**src/rtl/alu_cmd_ctrl_pkg.sv**
```systemverilog
// Shared definitions for the ALU command controller: command bytes, FSM encodings,
// ALU function codes and the flag-byte layout.
package alu_cmd_ctrl_pkg;

    localparam logic [7:0] CMD_OPER  = 8'hCC;
    localparam logic [7:0] CMD_NOPER = 8'hDD;

    typedef enum logic [3:0] {
        S_IDLE,
        S_A_LO,
        S_A_HI,
        S_B_LO,
        S_B_HI,
        S_FUN,
        S_EXEC,
        S_WAIT,
        S_TX
    } ctrl_state_e;

    // Byte phases of the result transfer, owned by the serializer.
    typedef enum logic [1:0] {
        TX_IDLE,
        TX_LO,
        TX_HI,
        TX_FLG
    } tx_state_e;

    typedef enum logic [3:0] {
        ALU_ADD    = 4'h0,
        ALU_SUB    = 4'h1,
        ALU_MUL    = 4'h2,
        ALU_DIV    = 4'h3,
        ALU_AND    = 4'h4,
        ALU_OR     = 4'h5,
        ALU_NAND   = 4'h6,
        ALU_NOR    = 4'h7,
        ALU_XOR    = 4'h8,
        ALU_XNOR   = 4'h9,
        ALU_CMP_EQ = 4'hA,
        ALU_CMP_GT = 4'hB,
        ALU_CMP_LT = 4'hC,
        ALU_SHR    = 4'hD,
        ALU_SHL    = 4'hE
    } alu_fun_e;

    typedef struct packed {
        logic arith;
        logic logical;
        logic cmp;
        logic shift;
    } alu_flags_t;

    function automatic logic [7:0] flag_byte(input alu_flags_t flags);
        return {4'b0000, flags};
    endfunction

endpackage

```
**src/rtl/alu_tx_serializer.sv**
```systemverilog
// Sends a latched ALU result to the UART TX path as low byte, high byte and, when
// ALU_FLAG_BYTE_EN is defined, a flag byte; pulses done after the last accept.
module alu_tx_serializer #(
    parameter int DATA_W = 8,
    parameter int OPER_W = 16
) (
    input  logic                            clk,
    input  logic                            rst_n,
    input  logic                            start,
    input  logic [OPER_W-1:0]               result,
`ifdef ALU_FLAG_BYTE_EN
    input  alu_cmd_ctrl_pkg::alu_flags_t    flags,
`endif
    input  logic                            tx_busy,
    output logic [DATA_W-1:0]               tx_p_data,
    output logic                            tx_d_vld,
    output logic                            done
);
    import alu_cmd_ctrl_pkg::*;

    tx_state_e state;
    logic      accept;

    assign accept = tx_d_vld && !tx_busy;

    // After every accept tx_d_vld drops for one cycle; the next byte is loaded in that gap.
    always_ff @(posedge clk or negedge rst_n) begin
        if (!rst_n) begin
            state     <= TX_IDLE;
            tx_p_data <= '0;
            tx_d_vld  <= 1'b0;
            done      <= 1'b0;
        end else begin
            done <= 1'b0;
            unique case (state)
                TX_IDLE: begin
                    if (start) begin
                        tx_p_data <= result[DATA_W-1:0];
                        tx_d_vld  <= 1'b1;
                        state     <= TX_LO;
                    end
                end
                TX_LO: begin
                    if (accept) begin
                        tx_d_vld <= 1'b0;
                        state    <= TX_HI;
                    end
                end
                TX_HI: begin
                    if (!tx_d_vld) begin
                        tx_p_data <= result[OPER_W-1:DATA_W];
                        tx_d_vld  <= 1'b1;
                    end else if (!tx_busy) begin
                        tx_d_vld <= 1'b0;
`ifdef ALU_FLAG_BYTE_EN
                        state    <= TX_FLG;
`else
                        done     <= 1'b1;
                        state    <= TX_IDLE;
`endif
                    end
                end
`ifdef ALU_FLAG_BYTE_EN
                TX_FLG: begin
                    if (!tx_d_vld) begin
                        tx_p_data <= DATA_W'(flag_byte(flags));
                        tx_d_vld  <= 1'b1;
                    end else if (!tx_busy) begin
                        tx_d_vld <= 1'b0;
                        done     <= 1'b1;
                        state    <= TX_IDLE;
                    end
                end
`endif
                default: state <= TX_IDLE;
            endcase
        end
    end

endmodule

```
**src/rtl/alu_cmd_ctrl.sv**
```systemverilog
// ALU initiator: decodes RX command frames, fires ALU_EN, waits for the result and
// returns it over TX. Optional flag byte enabled by ALU_FLAG_BYTE_EN.
module alu_cmd_ctrl #(
    parameter int DATA_W   = 8,
    parameter int OPER_W   = 16,
    parameter int WAIT_MAX = 15
) (
    input  logic              CLK,
    input  logic              RST,
    input  logic [DATA_W-1:0] RX_P_DATA,
    input  logic              RX_D_VLD,
    output logic [OPER_W-1:0] ALU_A,
    output logic [OPER_W-1:0] ALU_B,
    output logic [3:0]        ALU_FUN,
    output logic              ALU_EN,
    input  logic [OPER_W-1:0] ALU_OUT,
    input  logic              OUT_VALID,
    input  logic              Arith_Flag,
    input  logic              Logic_Flag,
    input  logic              CMP_Flag,
    input  logic              Shift_Flag,
    output logic [DATA_W-1:0] TX_P_DATA,
    output logic              TX_D_VLD,
    input  logic              TX_BUSY,
    output logic              ERR
);
    import alu_cmd_ctrl_pkg::*;

    localparam int CNT_W = $clog2(WAIT_MAX);
    // ERR lands WAIT_MAX cycles after ALU_EN; OUT_VALID on the final WAIT cycle still wins.
    localparam logic [CNT_W-1:0] WAIT_LAST = CNT_W'(WAIT_MAX - 2);

    ctrl_state_e       state;
    logic [CNT_W-1:0]  wait_cnt;
    logic [OPER_W-1:0] res_q;
    logic              tx_start;
    logic              tx_done;

`ifdef ALU_FLAG_BYTE_EN
    alu_flags_t flg_q;
`else
    logic unused_flags;
    assign unused_flags = ^{Arith_Flag, Logic_Flag, CMP_Flag, Shift_Flag};
`endif

    // NOTE: pulse outputs get a default of 0 at the top of the clocked branch and are
    // overridden below; every assignment here is non-blocking so all state updates together.
    always_ff @(posedge CLK or negedge RST) begin
        if (!RST) begin
            state    <= S_IDLE;
            ALU_A    <= '0;
            ALU_B    <= '0;
            ALU_FUN  <= '0;
            ALU_EN   <= 1'b0;
            ERR      <= 1'b0;
            tx_start <= 1'b0;
            wait_cnt <= '0;
            res_q    <= '0;
`ifdef ALU_FLAG_BYTE_EN
            flg_q    <= '0;
`endif
        end else begin
            ALU_EN   <= 1'b0;
            ERR      <= 1'b0;
            tx_start <= 1'b0;
            unique case (state)
                S_IDLE: begin
                    if (RX_D_VLD) begin
                        if (RX_P_DATA == DATA_W'(CMD_OPER))
                            state <= S_A_LO;
                        else if (RX_P_DATA == DATA_W'(CMD_NOPER))
                            state <= S_FUN;
                    end
                end
                S_A_LO: begin
                    if (RX_D_VLD) begin
                        ALU_A[DATA_W-1:0] <= RX_P_DATA;
                        state             <= S_A_HI;
                    end
                end
                S_A_HI: begin
                    if (RX_D_VLD) begin
                        ALU_A[OPER_W-1:DATA_W] <= RX_P_DATA;
                        state                  <= S_B_LO;
                    end
                end
                S_B_LO: begin
                    if (RX_D_VLD) begin
                        ALU_B[DATA_W-1:0] <= RX_P_DATA;
                        state             <= S_B_HI;
                    end
                end
                S_B_HI: begin
                    if (RX_D_VLD) begin
                        ALU_B[OPER_W-1:DATA_W] <= RX_P_DATA;
                        state                  <= S_FUN;
                    end
                end
                S_FUN: begin
                    if (RX_D_VLD) begin
                        ALU_FUN <= RX_P_DATA[3:0];
                        ALU_EN  <= 1'b1;
                        state   <= S_EXEC;
                    end
                end
                S_EXEC: begin
                    wait_cnt <= '0;
                    state    <= S_WAIT;
                end
                S_WAIT: begin
                    if (OUT_VALID) begin
                        res_q    <= ALU_OUT;
`ifdef ALU_FLAG_BYTE_EN
                        flg_q    <= '{arith: Arith_Flag, logical: Logic_Flag,
                                      cmp: CMP_Flag, shift: Shift_Flag};
`endif
                        tx_start <= 1'b1;
                        state    <= S_TX;
                    end else if (wait_cnt == WAIT_LAST) begin
                        ERR   <= 1'b1;
                        state <= S_IDLE;
                    end else begin
                        wait_cnt <= wait_cnt + CNT_W'(1);
                    end
                end
                S_TX: begin
                    if (tx_done)
                        state <= S_IDLE;
                end
                default: state <= S_IDLE;
            endcase
        end
    end

    alu_tx_serializer #(
        .DATA_W (DATA_W),
        .OPER_W (OPER_W)
    ) u_tx_serializer (
        .clk       (CLK),
        .rst_n     (RST),
        .start     (tx_start),
        .result    (res_q),
`ifdef ALU_FLAG_BYTE_EN
        .flags     (flg_q),
`endif
        .tx_busy   (TX_BUSY),
        .tx_p_data (TX_P_DATA),
        .tx_d_vld  (TX_D_VLD),
        .done      (tx_done)
    );

endmodule

```
**config.mk**
```make
export PLATFORM = asap7
export DESIGN_NAME = alu_cmd_ctrl
export DESIGN_NICKNAME = d
export VERILOG_FILES = /design/src/rtl/alu_cmd_ctrl_pkg.sv /design/src/rtl/alu_tx_serializer.sv /design/src/rtl/alu_cmd_ctrl.sv
export SDC_FILE = /design/constraint.sdc
export NUM_CORES = 1
export LEC_CHECK = 0
export ABC_AREA = 1
export BUFFER_PORTS_ARGS = -buffer_cell BUFx2_ASAP7_75t_R
export CAP_MARGIN = 5
export CORE_ASPECT_RATIO = 0.75
export CORE_MARGIN = 1.2
export CORE_UTILIZATION = 30
export CORNER = TC
export DETAILED_ROUTE_END_ITERATION = 6
export SETUP_SLACK_MARGIN = 20.0
export SLEW_MARGIN = 20
export SYNTH_ARGS = -nofsm -noshare
export SYNTH_HDL_FRONTEND = slang
export SYNTH_SLANG_ARGS = --single-unit
export TNS_END_PERCENT = 1
```
**constraint.sdc**
```tcl
# times in ps, capacitances in fF
create_clock -name CLK -period 369 [get_ports CLK]
set_clock_uncertainty 10 [all_clocks]
set_input_delay 36.9 -clock CLK [delete_from_list [all_inputs] [get_ports CLK]]
set_output_delay 36.9 -clock CLK [all_outputs]
set_load 0.5 [all_outputs]
```
# Word-level counts from Yosys, hierarchy flattened
# Cells that the tools add are included.
# totals
register_bits	75
latch_bits	0
ram_bits	0
rom_bits	0
input_bits	33
out_inout_bits	47
memories	0
# classes
n_addsub	1
multipliers	0
div_mod_pow	0
order_cmp	0
eq_ne	29
n_shift	0
n_mux	38
bitwise_logic	0
reduce_logical	18
# op_table
operator	n
$mux W4	13
$pmux W4 S9	1
$ne A2 B2 Y1 const B	11
$eq A4 B3 Y1 const B	4
$eq A8 B8 Y1 const B	2
$mux W8	2
$pmux W8 S2	1
$mux W1	14
$reduce_and A2 Y1	6
$reduce_and A3 Y1	3
$reduce_and A9 Y1	1
$eq A4 B2 Y1 const B	2
$eq A4 B4 Y1 const B	2
$mux W2	4
$pmux W4 S2	1
$ne A2 B1 Y1 const B	3
$ne A3 B3 Y1 const B	2
$pmux W2 S3	1
$add A4 B1 Y4 const B	1
$eq A4 B1 Y1 const B	1
$logic_not A4 Y1	1
$reduce_and A4 Y1	1
$reduce_bool A2 Y1	2
$pmux W1 S3	1
other kinds (6)	6

# Longest topological paths before layout
# Gate-level depths: netlist of run 1.
# depth
ltp_word	5
ltp_mapped	8
depth_no_buf	8

# Cells and area by module
# A second synthesis of run 1 with hierarchy kept.
# unflattened
hier_cells	420
area_unflattened_um2	58.101
# modules_own_cells
module	instances	cells_each	area_each_um2
alu_cmd_ctrl	1	334	46.641
alu_tx_serializer	1	86	11.460

# Least setup slack after synthesis of run 1
# OpenSTA, ideal clock, no wires.
# synth_timing
kind	flip-flop to flip-flop
startpoint	register state[0]
endpoint	register wait_cnt[3]
setup_ps	28.3
t_arrival_ps	211.9
setup_slack_ps	118.8
path_stages_with_launch	7
n_path_buf	0
period_less_slack_ps	250.2
path_cell_list	DFFASRHQNx1 > NOR2x2 > NAND3x1 > NOR2x2 > NOR2x2 > INVx2 > OAI22x1
# synth_between
elab_chain_len	3
elab_cells_between_ends	7
# synth_rtl
item	line_no	source
start: declaration	alu_cmd_ctrl.sv:33	ctrl_state_e state;
start signal: assignment	alu_cmd_ctrl.sv:50	state <= S_IDLE;
start signal: assignment	alu_cmd_ctrl.sv:70	state <= S_A_LO;
start signal: assignment	alu_cmd_ctrl.sv:72	state <= S_FUN;
$eq A4 B3 Y1	alu_cmd_ctrl.sv:66	unique case (state)
$ne A2 B2 Y1 (no line) or $reduce_bool A2 Y1 (tied branches)	-	
$reduce_and A3 Y1 (no line)	-	
end signal: assignment	alu_cmd_ctrl.sv:123	wait_cnt <= wait_cnt + CNT_W'(1);
end: declaration	alu_cmd_ctrl.sv:34	logic [CNT_W-1:0] wait_cnt;
# Several ways; a longest one is shown, not always the timed one.
# A chain may end at the register's enable or synchronous reset.

# Worst setup path after layout of run 1
# layout_timing
startpoint	register state[3]
endpoint	register res_q[12]
# layout_between
elab_chain_len	2
# layout_rtl
item	line_no	source
$eq A4 B3 Y1	alu_cmd_ctrl.sv:66	
$reduce_and A2 Y1 (no line)	-	
end signal: assignment	alu_cmd_ctrl.sv:58	res_q <= '0;
end signal: assignment	alu_cmd_ctrl.sv:112	res_q <= ALU_OUT;
end: declaration	alu_cmd_ctrl.sv:35	logic [OPER_W-1:0] res_q;
# No other way between the ends.

==> metrics.md, run 1 <==
| Metric | Value |
|---|---|
| Status | completed |
| Post-Route WL | 1083 µm |
| Worst-skew pair later-pin latency | 65 ps |
| Final Worst Setup Slack | 64.26 ps |
| Gpl congestion | 0.5014 |
| Worst-path fanout max | 34 |
| Worst R2R Path Depth | 6 |
| Max-cap viol count | 0 |
| Most frequent cells in the layout | 121 x BUFx2, 75 x DFFASRHQNx1, 75 x TIEHIx1, 75 x NOR2x1, 68 x INVx1 |
| Die Ht | 14.18 µm |
| Fin. max-slew vios | 0 |
| Flops & latches, synth | 75 |
| Via density per instance | 5.634 |
| DRT iter0 DRCs | 77 |
| Diode count | 0 |
| Worst-margin pin slew | 133.6 ps |
| Layout Nets | 611 |
| Final Setup Violations | 0 |
| Rows | 43 |
| H-tree depth | 3 |
| Number of global-route vias before repair | 3584 |
| PwrDens | 17350 nW/µm² |
| Post-detail-place hpwl | 774.3 µm |
| Setup TNS after final layout | 0 ps |
| Fin. Hold Viols | 0 |
| Largest net degree at the start of global routing | 46 |
| Synth-to-layout area growth | 24.53% |
| Clk sink count | 75 |
| DR WL M3 | 480 µm |
| CTS tree | done |
| Routed vias | 3769 |
| Slew margin rel. | 0.5826 |
| Clock root buffer | BUFx4 |
| Die width | 18.11 µm |
| TritonCTS buffer count | 9 |
| Starting Density | 0.3053 |
| Sequential area share after synthesis | 0.5122 |
| Core Region | 181.8 µm² |
| Hold Path Origin | TX_BUSY |
| WL M2 | 464 µm |
| Clock-pin slew on the worst setup and hold paths | 24 ps |
| Startpoint types | flop |
| Setup CP Type | flop to flop |
| Min Tclk post-route | 304.7 ps |
| Worst Hold Class | primary input to flop |
| First-pass GRT wire length | 1749 µm |
| Clock tree buffer depth | 2 |
| Post-Syn Instances | 385 |
| Unrepaired setup endpoints after global routing | false |
| Req. time, crit path | 419 ps |
| RR Startpoint | state[3]$_DFFE_PN0P_ |
| Commonest non-fill, non-tap cell in the layout | BUFx2 |
| Final worst-path cycle share | 0.8259 |
| Detailed-route DRC error count | 0 |
| CP arrival | 354 ps |
| Fillers | 912 |
| Share of layout cells above drive strength 1 | 0.3036 |
| Detail Route M4 WL | 109 µm |
| Max VDD drop | 0.004850 V |
| Average size of a mapped cell | 0.1442 µm² |
| Hold Path Sink | u_tx_serializer.state[0]$_DFFE_PN0P_ |
| Leakage | 42.95 nW |
| Mapped cell area | 55.51 µm² |
| Yosys cell types | 25 |
| # IOs | 80 |
| Worst setup slack after placement | 70.10 ps |
| CTS resizes | 0 |
| Port bufs | 75 |
| Reg2Reg Setup Slack | 64 ps |
| Hold Path Depth | 4 |
| GRT Util Overall | 0.05290 |
| Die area | 256.7 µm² |
| Synth warn | 1 |
| Overflow after GRT | 0 |
| First-pass detailed-route iteration total | 4 |
| Drt wl/cell | 1.619 µm |
| Crit end category | flop |
| FF-to-FF End | res_q[12]$_DFFE_PN0P_ |
| FMAX | 3281 MHz |
| Post-route ant nets | 0 |
==> through the flow <==
| stage | instance area (µm²) | instances | hold slack, ps | power [mW] | utilization |
|---|---|---|---|---|---|
| after detailed placement | 64.21 | 608 | 46.67 | 1.048 | 0.3532 |
| after global routing | 69.12 | 669 | 1.904 | 1.253 | 0.3802 |
| after floorplan | 58.74 | 459 | 5.737 | 0.9472 | - |
| final | 69.12 | 669 | 4.619 | 1.199 | 0.3802 |
| after global placement | 64.21 | 608 | 46.39 | 1.044 | 0.3532 |
| after CTS | 69.12 | 669 | 3.014 | 1.209 | 0.3802 |
==> how the worst max path moves through the flow <==
stage                              start                       to  cells past startpoint
floorplan           state[0]$_DFFE_PN0P_  wait_cnt[3]$_DFFE_PN0P_                      6
detailed placement  state[3]$_DFFE_PN0P_    res_q[12]$_DFFE_PN0P_                      6
global placement    state[3]$_DFFE_PN0P_     res_q[9]$_DFFE_PN0P_                      6
CTS                 state[3]$_DFFE_PN0P_    res_q[12]$_DFFE_PN0P_                      6
finish              state[3]$_DFFE_PN0P_    res_q[12]$_DFFE_PN0P_                      6
global route        state[3]$_DFFE_PN0P_    res_q[12]$_DFFE_PN0P_                      6
==> cells in the mapped netlist (all sizes together) <==
library cell / instances / area [µm²]
NOR2: 79 / 7.144
DFFASRHQN: 75 / 28.43
AO21: 72 / 6.590
NAND3: 1 / 0.1604
OR3: 4 / 0.3499
AOI21: 1 / 0.1166
TIEHI: 1 / 0.04374
BUF: 17 / 3.003
OAI21: 15 / 1.750
OAI22: 2 / 0.2916
AND2: 7 / 0.6707
XOR2: 1 / 0.1604
AND3: 16 / 1.516
NAND2: 22 / 1.925
INV: 71 / 3.251
AND4: 1 / 0.1021
==> where the power goes <==
part	internal (mW)	total [mW]	leakage [nW]	switching, mW
Sequential	0.400	0.496	12.8	0.0961
Combinational	0.288	0.549	28.2	0.261
Clock	0.0647	0.154	1.96	0.0895
==> logic make-up (layout without fill, tap and decap cells) <==
logic type      count (synthesis)  in the layout  synth area share
compound gates                 90             90            0.1576
xor+xnor                        1              1          0.002889
buf+inv                        88            212            0.1127
flops                          75             75            0.5122
other cells                     1             75         0.0007880
simple gates                  130            130            0.2138
==> metal layers <==
| metal | vias up | global-route usage | part of all wire |
|---|---|---|---|
| M7 | - | 0 | 0 |
| M6 | 0 | 0 | 0 |
| M5 | 0 | 0.01313 | 0.027 |
| M4 | 41 | 0.02529 | 0.10 |
| M3 | 188 | 0.09588 | 0.44 |
| M2 | 2045 | 0.1257 | 0.43 |
| M1 | 1495 | - | - |
==> final cells by class <==
type | count | area (µm²) | share of cell area
tap | 86 | 2.508 | 0.03628
clock inverter | 5 | 0.4374 | 0.006328
tie | 75 | 3.281 | 0.04746
inverter | 71 | 3.251 | 0.04704
multi-input combinational | 221 | 20.78 | 0.3006
timing repair buffer | 125 | 9.244 | 0.1337
sequential | 75 | 28.43 | 0.4113
clock buffer | 11 | 1.196 | 0.01730
==> sequential cells by signal (all words and copies together) (netlist names), 2 cells and up <==
name	count
wait_cnt	4
ALU_B	16
res_q	16
u_tx_serializer.tx_p_data	8
ALU_A	16
state	4
ALU_FUN	4
u_tx_serializer.state	2
==> worst max-delay path: stages, from the launching register on <==
cell and delay [ps]:
DFFASRHQNx1 108, INVx8 18, NOR2x2 19, AND3x1 29, BUFx3 53, NOR2x1 24, AO21x2 29
==> timing repair <==
| action | in CTS | in global routing |
|---|---|---|
| hold buffers | 45 | 0 |
| setup buffers | 0 | 0 |
| endpoints found under the hold margin | 85 | 0 |
Note: power is estimated with default switching activity, not from simulation.
==> run 2: changes to the inputs <==
==> constraint.sdc (replaced) <==
# times in ps, capacitances in fF
create_clock -name CLK -period 267 [get_ports CLK]
set_clock_uncertainty 10 [all_clocks]
set_input_delay 26.7 -clock CLK [delete_from_list [all_inputs] [get_ports CLK]]
set_output_delay 26.7 -clock CLK [all_outputs]
set_load 0.5 [all_outputs]
==> metrics.md, run 2 (synthesized netlist as in run 1, its figures left out) <==
| Metric | Value |
|---|---|
| Post-place instance area | 65.19 µm² (+1.5%) |
| First-pass detailed-route iteration total | 4 (unchanged) |
| Total power | 1.724 mW (+44%) |
| Setup CP Type | flop to flop |
| Fin. Hold Viols | 2 (+2) |
| Clock-pin slew on the worst setup and hold paths | 23 ps (about the same) |
| Worst-path cell chain | BUFx6f, INVx8, NOR2x2, AND3x1, BUFx10, NOR2x1, AO21x2 |
| Clock root buffer | BUFx4 |
| Setup TNS after final layout | 0 ps (unchanged) |
| Max-cap viol count | 0 (unchanged) |
| Clock power frac | 0.130 (about the same) |
| Detailed-route DRC error count | 0 (unchanged) |
| Violated checks | hold timing |
| Starting Density | 0.3053 (unchanged) |
| Leakage | 46.70 nW (+8.7%) |
| Dpl cells | 615 (+1.2%) |
| Final worst-path cycle share | 0.9342 (+0.1084) |
| Startpoint types | flop |
| Clock tree buffer depth | 2 (unchanged) |
| GRT Util Overall | 0.05557 (+0.002668) |
| Via density per instance | 5.714 (+1.4%) |
| Crit end category | flop |
| CTS tree | done |
| Slowest cell on the critical path | DFFASRHQNx1 |
| Fin Hold WS | -5.356 ps (-9.975 ps) |
| Post-detail-place hpwl | 790.3 µm (+2.1%) |
| Unrepaired setup endpoints after global routing | true |
| Fin cells | 689 (+3.0%) |
| Share of layout cells above drive strength 1 | 0.3350 (+0.03139) |
| Overflow after GRT | 0 (unchanged) |
| Worst-skew pair later-pin latency | 63 ps (about the same) |
| Reg power frac | 0.389 (-0.025) |
| Core Region | 181.8 µm² (unchanged) |
| Internal power | 1.093 mW (+45%) |
| First-pass GRT wire length | 1830 µm (+4.6%) |
| Number of global-route vias before repair | 3723 (+3.9%) |
| Worst Hold Class | primary input to asynchronous set/reset pin |
| Diode count | 0 (unchanged) |
| Gpl congestion | 0.5407 (+7.8%) |
| Post-route ant nets | 0 (unchanged) |
| Regs by FF count | ALU_A: 16 flops, ALU_B: 16 flops, res_q: 16 flops |
| Max VDD drop | 0.006850 V (+41%) |
| Min Tclk post-route | 249.4 ps (-55.30 ps) |
| CP arrival | 299 ps (-55 ps) |
| Slew margin rel. | 0.4069 (-0.1757) |
| Port bufs | 75 (unchanged) |
| Combinational share of power | 0.481 (+0.024) |
| Most frequent cells in the layout | 130 x BUFx2, 75 x DFFASRHQNx1, 75 x TIEHIx1 |
| Sw Share | 0.3656 (-0.006625) |
| Final Setup Violations | 0 (unchanged) |
| Status | finished with violations |
| Fin. max-slew vios | 0 (unchanged) |
| Routed vias | 3937 (+4.5%) |
| P_sw | 630.2 µW (+41%) |
| Die Ht | 14.18 µm (unchanged) |
| Layout Nets | 631 (+3.3%) |
| TritonCTS buffer count | 9 (unchanged) |
| Worst-margin pin slew | 189.8 ps (+56.23 ps) |
| PwrDens | 24090 nW/µm² (+39%) |
| Post-layout instance area | 71.56 µm² (+3.5%) |
| # IOs | 80 (unchanged) |
| Die width | 18.11 µm (unchanged) |
| Commonest non-fill, non-tap cell in the layout | BUFx2 |
| Clk sink count | 75 (unchanged) |
| DRT iter0 DRCs | 90 (+17%) |
| Rows | 43 (unchanged) |
| Req. time, crit path | 317 ps (-102 ps) |
| Worst-path fanout max | 34 (unchanged) |
| Synth-to-layout area growth | 28.92% |
| Largest net degree at the start of global routing | 76 (+65%) |
| Drt wl/cell | 1.649 µm (+1.8%) |
| H-tree depth | 3 (unchanged) |
| Worst stage delay on the critical path | 61 ps (-48 ps) |
| Post-Route WL | 1136 µm (+4.9%) |
| Die area | 256.7 µm² (unchanged) |
| FMAX | 4009 MHz (+22%) |
-- run 2: worst paths after layout --
kind / endpoint / slack, ps / from / depth (start not counted)
max in group asynchronous: u_tx_serializer.tx_d_vld$_DFFE_PN0P_ / 187 / RST / 4
max reg2reg: res_q[11]$_DFFE_PN0P_ / 18 / state[3]$_DFFE_PN0P_ / 7
min: ALU_B[9]$_DFFE_PN0P_ / -5 / RST / 4
min in group CLK: ALU_A[0]$_DFFE_PN0P_ / 4 / RX_P_DATA[0] / 3
max: res_q[11]$_DFFE_PN0P_ / 18 / state[3]$_DFFE_PN0P_ / 7
min reg2reg: wait_cnt[3]$_DFFE_PN0P_ / 49 / wait_cnt[3]$_DFFE_PN0P_ / 1
-- run 2: layout make-up --
cell class                      instances  area (µm²)
Tie cell                               75       3.281
Timing Repair Buffer                  145       11.21
Tap cell                               86       2.508
Clock inverter                          3      0.2333
Sequential cell                        75       28.43
Multi-Input combinational cell        221       21.10
Clock buffer                           13       1.545
Inverter                               71       3.251
Fill cell                             904       110.3
-- run 2: repair_timing --
item | 4_1_cts | 5_1_grt
setup buffers | 4 | 0
pin swaps | 2 | 6
gates resized for setup | 0 | 6
endpoints found under the setup margin | 39 | 35
hold buffers | 52 | 2
endpoints found under the hold margin | 130 | 2
-- run 2: per-stage QoR --
| step | util | hold slack, ps | setup slack (ps) |
|---|---|---|---|
| 2_1_floorplan | - | -4.463 | 18.36 |
| 3_3_place_gp | 0.3585 | 41.87 | 7.565 |
| 3_5_place_dp | 0.3585 | 42.07 | 4.620 |
| 4_1_cts | 0.3914 | 0.7664 | 17.30 |
| 5_1_grt | 0.3936 | 0.9664 | 11.46 |
| 6_report | 0.3936 | -5.356 | 17.56 |
-- run 2: per-layer routing --
layer / vias to the layer above / share of wire / global-route usage / wire, µm
M3: 194 / 0.44 / 0.09947 / 498
M5: 0 / 0.034 / 0.01686 / 39
M2: 2160 / 0.43 / 0.1361 / 494
M4: 49 / 0.091 / 0.02084 / 103
M6: 0 / 0 / 0 / 0
M7: - / 0 / 0 / 0
M1: 1534 / - / - / -
-- run 2: worst max-delay path, delay by kind of cell (launching register included) --
kind / cells / cell delay [ps]
buffers and inverters: 3 / 68
AND/OR/NAND/NOR: 3 / 67
flip-flops: 1 / 61
AO/OA/AOI/OAI: 1 / 27
-- run 2: power by group through the flow --
stage          Sequential, mW  Clock, mW  Combinational, mW
6_report                0.670      0.225              0.829
5_1_grt                 0.680      0.241              0.878
4_1_cts                 0.671      0.230              0.825
3_5_place_dp            0.686          0              0.790
3_3_place_gp            0.683          0              0.784
2_1_floorplan           0.668          0              0.644
==> run 3: changes to the inputs <==
==> constraint.sdc (replaced) <==
# times in ps, capacitances in fF
create_clock -name CLK -period 200 [get_ports CLK]
set_clock_uncertainty 10 [all_clocks]
set_input_delay 20 -clock CLK [delete_from_list [all_inputs] [get_ports CLK]]
set_output_delay 20 -clock CLK [all_outputs]
set_load 0.5 [all_outputs]
==> metrics.md, run 3 (synthesized netlist as in run 1, its figures left out) <==
| Metric | Value |
|---|---|
| Status | finished with violations |
| Violated checks | setup timing |
| Dpl cells | 647 (+5.2%) |
| Worst-path fanout max | 8 (-76%) |
| Detail Route M4 WL | 118 µm (+15%) |
| Gpl congestion | 0.5400 (-0.13%) |
| Starting Density | 0.3053 (unchanged) |
| Min Tclk post-route | 244.4 ps (-5.081 ps) |
| Setup CP Type | flop to flop |
| Final worst-path cycle share | 1.222 (+0.2876) |
| CP arrival | 280 ps (-19 ps) |
| Via density per instance | 5.530 (-3.2%) |
| Largest net degree at the start of global routing | 29 (-62%) |
| Commonest non-fill, non-tap cell in the layout | BUFx2 |
| GRT Util Overall | 0.05752 (+0.001953) |
| Slowest cell on the critical path | DFFASRHQNx1 |
| Fillers | 882 (-2.4%) |
| Hold Path Depth | 5 |
| Leakage | 55.81 nW (+20%) |
| RR Startpoint | state[1]$_DFFE_PN0P_ |
| FMAX | 4092 MHz (+2.1%) |
| Clk sink count | 75 (unchanged) |
| Post-route ant nets | 0 (unchanged) |
| DR WL M3 | 525 µm (+5.4%) |
| Overflow after GRT | 0 (unchanged) |
| Slew margin rel. | 0.7891 (+0.3822) |
| Reg2Reg Setup Slack | -44 ps (-62 ps) |
| WL M2 | 494 µm (unchanged) |
| Clock tree buffer depth | 2 (unchanged) |
| Multi-input logic area | 21.36 µm² (+1.2%) |
| TritonCTS buffer count | 9 (unchanged) |
| Synth-to-layout area growth | 38.17% |
| Worst-margin pin slew | 67.49 ps (-122.3 ps) |
| Final Setup Violations | 74 (+74) |
| Clock-pin slew on the worst setup and hold paths | 23 ps (about the same) |
| Routed vias | 4048 (+2.8%) |
| Fin. Hold Viols | 0 (-2) |
| Most frequent cells in the layout | 96 x BUFx2, 79 x BUFx3, 75 x DFFASRHQNx1, 75 x TIEHIx1, 71 x NOR2x1 |
| PwrDens | 32040 nW/µm² (+33%) |
| Number of global-route vias before repair | 3941 (+5.9%) |
| Diode count | 0 (unchanged) |
| Unrepaired setup endpoints after global routing | true |
| Worst R2R Path Depth | 6 (-1) |
| Crit end category | flop |
| Fin. max-slew vios | 0 (unchanged) |
| DRT iter0 DRCs | 70 (-22%) |
| Detailed-route DRC error count | 0 (unchanged) |
| Req. time, crit path | 236 ps (-81 ps) |
| Fin cells | 732 (+6.2%) |
| Core Util, Final | 0.4218 (+0.02823) |
| Sequential Area | 28.43 µm² (unchanged) |
| Drt wl/cell | 1.611 µm (-2.3%) |
| FF-to-FF End | ALU_B[10]$_DFFE_PN0P_ |
| First-pass GRT wire length | 1887 µm (+3.1%) |
| Rows | 43 (unchanged) |
| Post-layout instance area | 76.69 µm² (+7.2%) |
| # IOs | 80 (unchanged) |
| Die area | 256.7 µm² (unchanged) |
| Post-place instance area | 68.39 µm² (+4.9%) |
| Clock root buffer | BUFx4 |
| H-tree depth | 3 (unchanged) |
| Die width | 18.11 µm (unchanged) |
| Max VDD drop | 0.009413 V (+37%) |
| Startpoint types | flop |
| Regs by FF count | ALU_A: 16 flops, ALU_B: 16 flops, res_q: 16 flops |
| Share of layout cells above drive strength 1 | 0.3916 (+0.05665) |
| Worst stage delay on the critical path | 80 ps (+20 ps) |
| Port bufs | 75 (unchanged) |
| Hold Path Origin | TX_BUSY |
| Post-detail-place hpwl | 858.8 µm (+8.7%) |
| Post-Route WL | 1179 µm (+3.8%) |
| Final Worst Setup Slack | -44.36 ps (-61.92 ps) |
| Total power | 2.457 mW (+43%) |
| Die Ht | 14.18 µm (unchanged) |
| Max-cap viol count | 0 (unchanged) |
| Hold Path Sink | u_tx_serializer.state[0]$_DFFE_PN0P_ |
| Worst setup path start | state[1]$_DFFE_PN0P_ |
| Core Region | 181.8 µm² (unchanged) |
| Worst Hold Class | primary input to flop |
| Worst-skew pair later-pin latency | 64 ps (about the same) |
| Worst-path cell chain | NAND2x1, INVx1, AND3x2, BUFx6f, NOR2x1, AO21x1 |
| First-pass detailed-route iteration total | 3 (-1) |
| CTS tree | done |
| Layout Nets | 674 (+6.8%) |
-- run 3: changes by cell type in the layout (fill, tap and decap cells not counted), sizes merged --
| cell | previous run | this run |
|---|---|---|
| BUF | 158 | 201 |
-- run 3: power by group --
group / total [mW] / switching [mW] / leakage, nW / internal, mW
registers: 0.892 / 0.153 / 12.8 / 0.739
logic: 1.26 / 0.562 / 40.9 / 0.699
clock network: 0.304 / 0.157 / 2.18 / 0.146
-- run 3: area by class of cell --
type	count	share of cell area
Multi-Input combinational cell	221	0.2785
Sequential cell	75	0.3707
Clock inverter	3	0.003042
Timing Repair Buffer	188	0.2086
Inverter	71	0.04354
Tap cell	86	0.03270
Tie cell	75	0.04278
Clock buffer	13	0.02015
-- run 3: worst max-delay path, delay by kind of cell (launching register included) --
| family | cells | cell delay (ps) |
|---|---|---|
| buf+inv | 2 | 41 |
| compound gates | 1 | 16 |
| simple gates | 3 | 74 |
| flops | 1 | 80 |
-- run 3: per-stage QoR --
stage          TNS [ps]  worst slack, ps  hold WS (ps)
6_report          -2249           -44.36         3.682
5_1_grt           -2770           -51.10        0.1925
2_1_floorplan     -2383           -47.20        -11.16
4_1_cts           -2181           -43.77        0.1245
3_5_place_dp      -2306           -49.06         24.70
3_3_place_gp      -2218           -46.52         24.23
-- run 3: worst max-delay path by stage --
| stage | to | slack [ps] |
|---|---|---|
| 6_report | ALU_B[10]$_DFFE_PN0P_ | -44 |
| 5_1_grt | state[2]$_DFFE_PN0P_ | -51 |
| 4_1_cts | state[2]$_DFFE_PN0P_ | -44 |
| 3_5_place_dp | state[2]$_DFFE_PN0P_ | -49 |
| 3_3_place_gp | state[1]$_DFFE_PN0P_ | -47 |
| 2_1_floorplan | ALU_B[14]$_DFFE_PN0P_ | -47 |
-- run 3: layer usage --
| layer | vias to the layer above | track usage | share of wire |
|---|---|---|---|
| M6 | 0 | 0 | 0 |
| M2 | 2182 | 0.1401 | 0.42 |
| M3 | 204 | 0.1041 | 0.45 |
| M1 | 1620 | - | - |
| M7 | - | 0 | 0 |
| M4 | 42 | 0.02008 | 0.10 |
| M5 | 0 | 0.01848 | 0.034 |
-- run 3: what timing repair did --
item                                    4_1_cts  5_1_grt
hold endpoints to repair                     79        1
hold buffers                                 66        1
setup buffers                                 1        0
pin swaps                                    19        7
endpoints found under the setup margin      121      121
cloned                                        0        1
resized for setup                            63        4
